===== src/rtl/vx_tcu_tfr_mul_pipe.sv =====
// Tensor-core multiply front end: per-lane FP16/BF16/TF32 operand decode,
// exponent sum, exception flags and mantissa product in a stallable pipeline.
module vx_tcu_tfr_mul_pipe #(
  parameter int N = 2,
  parameter int TCK = 2 * N,
  parameter int W = 25,
  parameter int WA = 28,
  parameter int EXP_W = 10,
  parameter int LATENCY = 2,
  parameter bit BF16_EN = 1'b1,
  parameter bit TF32_EN = 1'b1,
  parameter int TCU_MAX_INPUTS = 32,
  parameter logic [2:0] TCU_FP16_ID = 3'd1,
  parameter logic [2:0] TCU_BF16_ID = 3'd2,
  parameter logic [2:0] TCU_TF32_ID = 3'd3
) (
  input  logic                      clk,
  input  logic                      reset,
  input  logic                      valid_in,
  output logic                      ready_in,
  input  logic [31:0]               req_id_in,
  input  logic [TCU_MAX_INPUTS-1:0] vld_mask,
  input  logic [2:0]                fmt_f,
  input  logic [N*32-1:0]           a_row,
  input  logic [N*32-1:0]           b_col,
  output logic                      valid_out,
  input  logic                      ready_out,
  output logic [31:0]               req_id_out,
  output logic [TCK*25-1:0]         result_sig,
  output logic [TCK*EXP_W-1:0]      result_exp,
  output logic [TCK-1:0]            exc_nan,
  output logic [TCK-1:0]            exc_inf,
  output logic [TCK-1:0]            exc_sign,
  output logic                      fmt_err
);

  localparam int BIAS_K = 255 + WA - W;
  localparam logic [7:0] BIAS_H = 8'(BIAS_K - 30);
  localparam logic [7:0] BIAS_W = 8'(BIAS_K - 254);

  typedef enum logic [1:0] {F_BAD, F_FP16, F_BF16, F_TF32} fsel_e;

  typedef struct packed {
    logic        s;
    logic [7:0]  e;
    logic [10:0] m;
    logic        z;
    logic        inf;
    logic        nan;
  } op_t;

  typedef struct packed {
    logic                      valid;
    logic [31:0]               id;
    logic                      ferr;
    logic                      bf;
    logic [TCK-1:0][10:0]      ma;
    logic [TCK-1:0][10:0]      mb;
    logic [TCK-1:0][EXP_W-1:0] exp;
    logic [TCK-1:0]            nan;
    logic [TCK-1:0]            inf;
    logic [TCK-1:0]            sgn;
  } dec_t;

  typedef struct packed {
    logic                      valid;
    logic [31:0]               id;
    logic                      ferr;
    logic [TCK-1:0][24:0]      sig;
    logic [TCK-1:0][EXP_W-1:0] exp;
    logic [TCK-1:0]            nan;
    logic [TCK-1:0]            inf;
    logic [TCK-1:0]            sgn;
  } res_t;

  function automatic op_t unpack_op(
    input logic [31:0] w,
    input logic        hi,
    input fsel_e       f
  );
    logic [15:0] h;
    logic [9:0]  fr;
    logic        emax;
    op_t         o;
    h = hi ? w[31:16] : w[15:0];
    o = '0;
    unique case (f)
      F_BF16: begin
        o.s  = h[15];
        o.e  = h[14:7];
        fr   = {3'b0, h[6:0]};
        emax = &h[14:7];
        o.m  = {3'b0, |h[14:7], h[6:0]};
      end
      F_TF32: begin
        o.s  = w[31];
        o.e  = w[30:23];
        fr   = w[9:0];
        emax = &w[30:23];
        o.m  = {|w[30:23], w[9:0]};
      end
      default: begin
        o.s  = h[15];
        o.e  = {3'b0, h[14:10]};
        fr   = h[9:0];
        emax = &h[14:10];
        o.m  = {|h[14:10], h[9:0]};
      end
    endcase
    o.z   = (o.e == 8'd0) && (fr == 10'd0);
    o.inf = emax && (fr == 10'd0);
    o.nan = emax && (fr != 10'd0);
    // subnormals share the exponent of the smallest normal
    if (o.e == 8'd0) o.e = 8'd1;
    return o;
  endfunction

  function automatic res_t mul(input dec_t d);
    res_t        r;
    logic [21:0] p;
    r       = '0;
    r.valid = d.valid;
    r.id    = d.id;
    r.ferr  = d.ferr;
    r.exp   = d.exp;
    r.nan   = d.nan;
    r.inf   = d.inf;
    r.sgn   = d.sgn;
    for (int i = 0; i < TCK; i++) begin
      p = 22'(d.ma[i]) * 22'(d.mb[i]);
      r.sig[i] = d.bf ? {d.sgn[i], p[15:0], 8'b0}
                      : {d.sgn[i], p, 2'b0};
    end
    return r;
  endfunction

  fsel_e fsel;
  dec_t  dec;
  op_t   oa;
  op_t   ob;
  logic  en;
  logic  tf_odd;
  logic  infz;
  logic  advance;
  res_t  out_q;

  always_comb begin
    fsel = F_BAD;
    unique case (1'b1)
      fmt_f == TCU_FP16_ID:            fsel = F_FP16;
      BF16_EN && fmt_f == TCU_BF16_ID: fsel = F_BF16;
      TF32_EN && fmt_f == TCU_TF32_ID: fsel = F_TF32;
      default: ;
    endcase
  end

  always_comb begin
    dec       = '0;
    oa        = '0;
    ob        = '0;
    en        = 1'b0;
    tf_odd    = 1'b0;
    infz      = 1'b0;
    dec.valid = valid_in;
    dec.id    = req_id_in;
    dec.ferr  = (fsel == F_BAD);
    dec.bf    = (fsel == F_BF16);
    for (int i = 0; i < TCK; i++) begin
      oa     = unpack_op(a_row[32*(i/2) +: 32], 1'(i % 2), fsel);
      ob     = unpack_op(b_col[32*(i/2) +: 32], 1'(i % 2), fsel);
      en     = vld_mask[4*i];
      tf_odd = (fsel == F_TF32) && (i % 2 == 1);
      infz   = (oa.inf && ob.z) || (oa.z && ob.inf);
      if (fsel != F_BAD && !tf_odd) begin
        dec.ma[i]  = oa.m;
        dec.mb[i]  = ob.m;
        dec.sgn[i] = oa.s ^ ob.s;
        dec.nan[i] = en && (oa.nan || ob.nan || infz);
        dec.inf[i] = en && (oa.inf || ob.inf) && !infz;
        if (en && !oa.z && !ob.z)
          dec.exp[i] = EXP_W'(fsel == F_FP16 ? BIAS_H : BIAS_W)
                     + EXP_W'(oa.e) + EXP_W'(ob.e);
      end else begin
        dec.nan[i] = (fsel == F_BAD) && en;
      end
    end
  end

  assign advance  = ready_out || !out_q.valid;
  assign ready_in = advance;

  if (LATENCY == 1) begin : g_l1
    always_ff @(posedge clk or posedge reset) begin
      if (reset) out_q <= '0;
      else if (advance) out_q <= mul(dec);
    end
  end else begin : g_ln
    dec_t                    d1_q;
    res_t [LATENCY-2:0]      pipe_q;
    // stage 1 holds decoded operands; the product lands in stage 2
    always_ff @(posedge clk or posedge reset) begin
      if (reset) begin
        d1_q   <= '0;
        pipe_q <= '0;
      end else if (advance) begin
        d1_q      <= dec;
        pipe_q[0] <= mul(d1_q);
        for (int k = 1; k < LATENCY - 1; k++)
          pipe_q[k] <= pipe_q[k-1];
      end
    end
    assign out_q = pipe_q[LATENCY-2];
  end

  assign valid_out  = out_q.valid;
  assign req_id_out = out_q.id;
  assign result_sig = out_q.sig;
  assign result_exp = out_q.exp;
  assign exc_nan    = out_q.nan;
  assign exc_inf    = out_q.inf;
  assign exc_sign   = out_q.sgn;
  assign fmt_err    = out_q.ferr;

endmodule


===== config.mk =====
export PLATFORM = asap7
export DESIGN_NAME = vx_tcu_tfr_mul_pipe
export DESIGN_NICKNAME = d
export VERILOG_FILES = /design/src/rtl/vx_tcu_tfr_mul_pipe.sv
export SDC_FILE = /design/constraint.sdc
export NUM_CORES = 2
export LEC_CHECK = 0
export ABC_AREA = 0
export BUFFER_PORTS_ARGS = -buffer_cell BUFx2_ASAP7_75t_R
export CORE_UTILIZATION = 60
export CORNER = BC
export DETAILED_ROUTE_END_ITERATION = 8
export PLACE_DENSITY = 0.93
export SETUP_SLACK_MARGIN = 15.0
export SLEW_MARGIN = 20
export SYNTH_ARGS = -nofsm -noshare
export SYNTH_HDL_FRONTEND = slang
export SYNTH_SLANG_ARGS = --single-unit

===== constraint.sdc =====
# times in ps, capacitances in fF
create_clock -name clk -period 1740 [get_ports clk]
set_input_delay 174 -clock clk [delete_from_list [all_inputs] [get_ports clk]]
set_output_delay 174 -clock clk [all_outputs]
set_load 0.5 [all_outputs]

==> flow_results.org <==
** Status
- The run finished with clean final reports.

** Placed design
- Final weighted congestion in routability-driven placement :: approximately 0.61
- Including well taps, the total number of placed cells is approximately 4.8k.
- Cell area reported after detailed placement :: between 500 and 600 µm²
- Detailed placement HPWL :: ~9000 µm
- Pre-CTS setup slack :: between 1000 and 1500 ps
- Input and output buffers added on the ports amount to 349.

** Pwr
- IR analysis of the VDD net gives a maximum drop of approximately 1.0 mV.
- PwrDens :: 1915 nW/µm²
- Leak :: around 320 nW

** Final layout
- At the end of the flow, the number of nets in the layout was 5,090.
- The repair_antennas step left the layout with diodes totalling 0.
- Layout cell share with drive strength beyond 1 :: 0.2935
- Design area :: about 540 µm²
- Area occupied by multi-input gates :: around 320 µm²
- After filler insertion, the fill cell instance count of the layout stands at around 3.8k.
- Final cell count without fillers :: about 4.8k
- Storage cell area :: roughly 130 µm²
- Area Overhead vs Synth :: 7.939%

** Worst hold path
- Worst hold path type :: reg -> reg

** Clock network
- TritonCTS clock tree :: built
- TritonCTS created 20 clock buffers.
- Count of H-tree levels built during CTS :: 1
- After clock tree synthesis, the flow added hold-fix buffers numbering 0.
- Clock transition at the registers of the reported paths :: 15 ps
- Clock latency on the worst-skew pair :: between 70 and 80 ps
- The tree is rooted in a BUFx8_ASAP7_75t_R.
- Once the clock tree was built, the setup fixing pass inserted 0 buffers.
- Counting along the longest clock path gives a buffer depth of 3.
- Resized Gates After CTS :: 0
- Clock net sink count :: around 350

** Global route
- Largest net degree at the start of global routing :: roughly 140
- For this run, the total global-route usage over all layers was measured as 0.1395.
- Global-route wire length before repair :: about 18,000 µm
- The number of global-route vias before repair was between 30k and 40k.
- Global routing finished with a remaining overflow of 0.

** Synthesis
- Sequential fraction of the synthesis area :: 0.2622
- The number of different library cells used by synthesis comes to 54.
- A synthesized cell averages between 0.1 and 0.15 µm².
- Proportion of netlist area held by the largest area contributor :: 0.2622
- Number of warnings issued by yosys :: 1
- After synthesis the cells add up to between 500 and 600 µm².
- In the synthesized netlist the dominant register cell turns out to be DFFASRHQNx1_ASAP7_75t_R.
- The largest total area in the synthesized netlist belongs to DFFASRHQNx1_ASAP7_75t_R.
- Fraction of registers with async set/reset :: 1.000
- Counting every instance in the synthesized netlist gives just over 4k.
- Main area contributors after synthesis :: DFFASRHQNx1_ASAP7_75t_R (26%), FAx1_ASAP7_75t_R (13%), NOR2x1_ASAP7_75t_R (8.1%), INVx1_ASAP7_75t_R (6.9%), XNOR2x2_ASAP7_75t_R (6.9%)
- Flip-flop and latch count after synthesis :: 349

** Setup path
- Worst EP required :: between 1500 and 2000 ps
- CP Capture Type :: flip-flop
- In this run the register-to-register setup slack is 1105 ps.
- STA classifies the critical path startpoint as an input port.
- Kind of critical path :: in -> reg
- STA puts the critical path data arrival time at 693 ps.
- Along the worst path, the maximum fanout reaches roughly 110.

** Floorplan
- During I/O placement, the number of pins put on the boundary was 386.
- After floorplanning, the core was divided into approximately 110 placement rows.
- Area of the core :: about 840 µm²
- The die covers just under 1000 µm².
- Die outline width :: between 30 and 40 µm
- In this run the vertical extent of the chip is a little over 30 µm.
- For this configuration, the core starts out at a cell density of 0.6035.

** STA
- The worst path needs ~640 ps of the cycle, external delays included.
- Post-route worst setup slack :: roughly 1100 ps
- Derived from the worst setup path, the maximum achievable clock frequency is 1.563 GHz.
- The count of final max-slew check failures came to 0.
- The count of endpoints failing hold in the final timing report is 0.
- Fraction of the cycle the final worst path needs :: 0.3677
- In the final timing run, aggregate negative setup slack is 0 ps.
- Between clock sinks in the finished design, the worst skew comes to slightly below 10 ps.
- Headroom to the max-slew limit came out at 0.1961.
- Tightest Pin Transition :: between 200 and 300 ps
- Number of failing setup endpoints in the final timing report :: 0
- Setup repair after global routing left no endpoint under its margin.

** Route
- Wire length per cell after detailed routing :: 2.330 µm
- Summed over all nets, wire length on M3 after detailed routing comes to between 5000 and 6000 µm.
- Detailed-route via count :: 36.65k
- Routed length on M4 :: 1889 µm
- In this run the remaining antenna-violating nets after routing total 0.
- In the final routing, the length of wire on M2 measures 3284 µm.
- Detailed Route WL :: around 11,000 µm
- Before antenna repair, the detailed router went through 5 iterations.
- 1st-iter DRT viols :: 1,222
- Post-route DRC :: 0
- Dividing the detail-routed via count by the number of cells gives roughly 7.6.

** Job
- Max-cap violations in this run came to 0.
-- logic make-up (layout without fill, tap and decap cells) --
family,after synthesis,in the layout,synth area share
compound gates,795,795,0.1749
xor+xnor,290,290,0.09219
fa+ha+maj,400,400,0.1518
buf+inv,1059,1201,0.1086
flops,349,349,0.2622
other cells,2,357,0.0001733
simple gates,1181,1181,0.2102
-- metrics by stage --
| step | utilization | power (mW) | hold WS [ps] |
|---|---|---|---|
| global route | 0.6514 | 1.074 | 35.48 |
| detailed placement | 0.6402 | 0.8032 | 38.04 |
| floorplan | - | 0.7239 | 36.87 |
| finish | 0.6514 | 1.043 | 34.53 |
| global placement | 0.6402 | 0.7951 | 38.00 |
| CTS | 0.6507 | 1.041 | 33.03 |
-- state kept, by name, summed over array words and instances, names as in the netlist --
register and flops:
req_id_out 32, exc_inf 4, exc_sign 3, result_sig 89, valid_out 1, exc_nan 4
result_exp 40, fmt_err 1, g_ln.d1_q 175
-- layer usage --
metal / up-vias / global-route usage / share of wire
M1: 12800 / - / -
M2: 20170 / 0.3217 / 0.29
M3: 3367 / 0.2929 / 0.51
M4: 306 / 0.04241 / 0.17
M5: 12 / 0.02527 / 0.031
M6: 0 / 0 / 0.00098
M7: - / 0 / 0
-- layout by cell type (no fill, tap or decap), types with 163 or more instances in the layout --
cell type / count
NAND2x1_ASAP7_75t_R: 172
AO21x1_ASAP7_75t_R: 224
XNOR2x2_ASAP7_75t_R: 216
BUFx2_ASAP7_75t_R: 350
FAx1_ASAP7_75t_R: 331
OA21x2_ASAP7_75t_R: 172
INVx1_ASAP7_75t_R: 794
OR2x2_ASAP7_75t_R: 163
DFFASRHQNx1_ASAP7_75t_R: 349
TIEHIx1_ASAP7_75t_R: 349
NOR2x1_ASAP7_75t_R: 467
-- worst paths after layout --
path                       cells past startpoint                        from                    endpoint
min reg2reg                                    1  g_ln.d1_q[174]$_DFFE_PP0P_       valid_out$_DFFE_PP0P_
min in group asynchronous                      2                       reset  result_sig[67]$_DFFE_PP0P_
max reg2reg                                   18   g_ln.d1_q[66]$_DFFE_PP0P_  result_sig[45]$_DFFE_PP0P_
max in group asynchronous                      6                       reset   result_exp[2]$_DFFE_PP0P_
min                                            1  g_ln.d1_q[174]$_DFFE_PP0P_       valid_out$_DFFE_PP0P_
max                                            9                   ready_out  result_sig[46]$_DFFE_PP0P_
-- power by group --
| part | leakage, nW | switching (mW) | internal [mW] |
|---|---|---|---|
| logic | 270 | 0.238 | 0.218 |
| clock network | 8.18 | 0.116 | 0.125 |
| registers | 38.2 | 0.0612 | 0.285 |
| total | 317 | 0.415 | 0.628 |
-- Yosys cell counts (2+ instances only) --
cell and instances:
OA33x2_ASAP7_75t_R 3, OAI22x1_ASAP7_75t_R 45, AOI211x1_ASAP7_75t_R 8, OA211x2_ASAP7_75t_R 115, OA31x2_ASAP7_75t_R 4, NOR2x1_ASAP7_75t_R 468
BUFx6f_ASAP7_75t_R 6, AO32x1_ASAP7_75t_R 60, MAJx2_ASAP7_75t_R 69, AND3x1_ASAP7_75t_R 99, BUFx3_ASAP7_75t_R 4, AO31x2_ASAP7_75t_R 2
FAx1_ASAP7_75t_R 331, AND2x2_ASAP7_75t_R 94, AO221x1_ASAP7_75t_R 12, OA221x2_ASAP7_75t_R 2, OR5x1_ASAP7_75t_R 23, AO21x1_ASAP7_75t_R 224
BUFx4f_ASAP7_75t_R 3, NAND3x1_ASAP7_75t_R 5, OR3x1_ASAP7_75t_R 84, BUFx2_ASAP7_75t_R 245, NOR3x1_ASAP7_75t_R 5, AOI21x1_ASAP7_75t_R 31
XNOR2x2_ASAP7_75t_R 216, OR4x1_ASAP7_75t_R 45, OR2x2_ASAP7_75t_R 163, AND5x1_ASAP7_75t_R 8, OAI21x1_ASAP7_75t_R 49, AOI22x1_ASAP7_75t_R 10
OA21x2_ASAP7_75t_R 172, OA22x2_ASAP7_75t_R 13, AND4x1_ASAP7_75t_R 9, AO22x1_ASAP7_75t_R 42, NAND2x1_ASAP7_75t_R 172, XOR2x2_ASAP7_75t_R 73
DFFASRHQNx1_ASAP7_75t_R 349, INVx1_ASAP7_75t_R 796, INVx2_ASAP7_75t_R 2
-- final cells by class --
cell class | count | share of cell area
clock inverters | 8 | 0.002302
clock buffers | 27 | 0.01373
flip-flops and latches | 349 | 0.2429
multi-input cells | 2666 | 0.5829
well taps | 268 | 0.01435
inverters | 800 | 0.06456
tie cells | 357 | 0.02867
repair buffers | 366 | 0.05061
-- critical path: stages --
cell,delay [ps]
BUFx2_ASAP7_75t_R,14
NOR2x2_ASAP7_75t_R,38
INVx3_ASAP7_75t_R,91
BUFx3_ASAP7_75t_R,67
BUFx3_ASAP7_75t_R,60
BUFx6f_ASAP7_75t_R,51
NAND2x1_ASAP7_75t_R,76
OA21x2_ASAP7_75t_R,30
OA211x2_ASAP7_75t_R,19
Note: power is estimated with default switching activity, not from simulation.
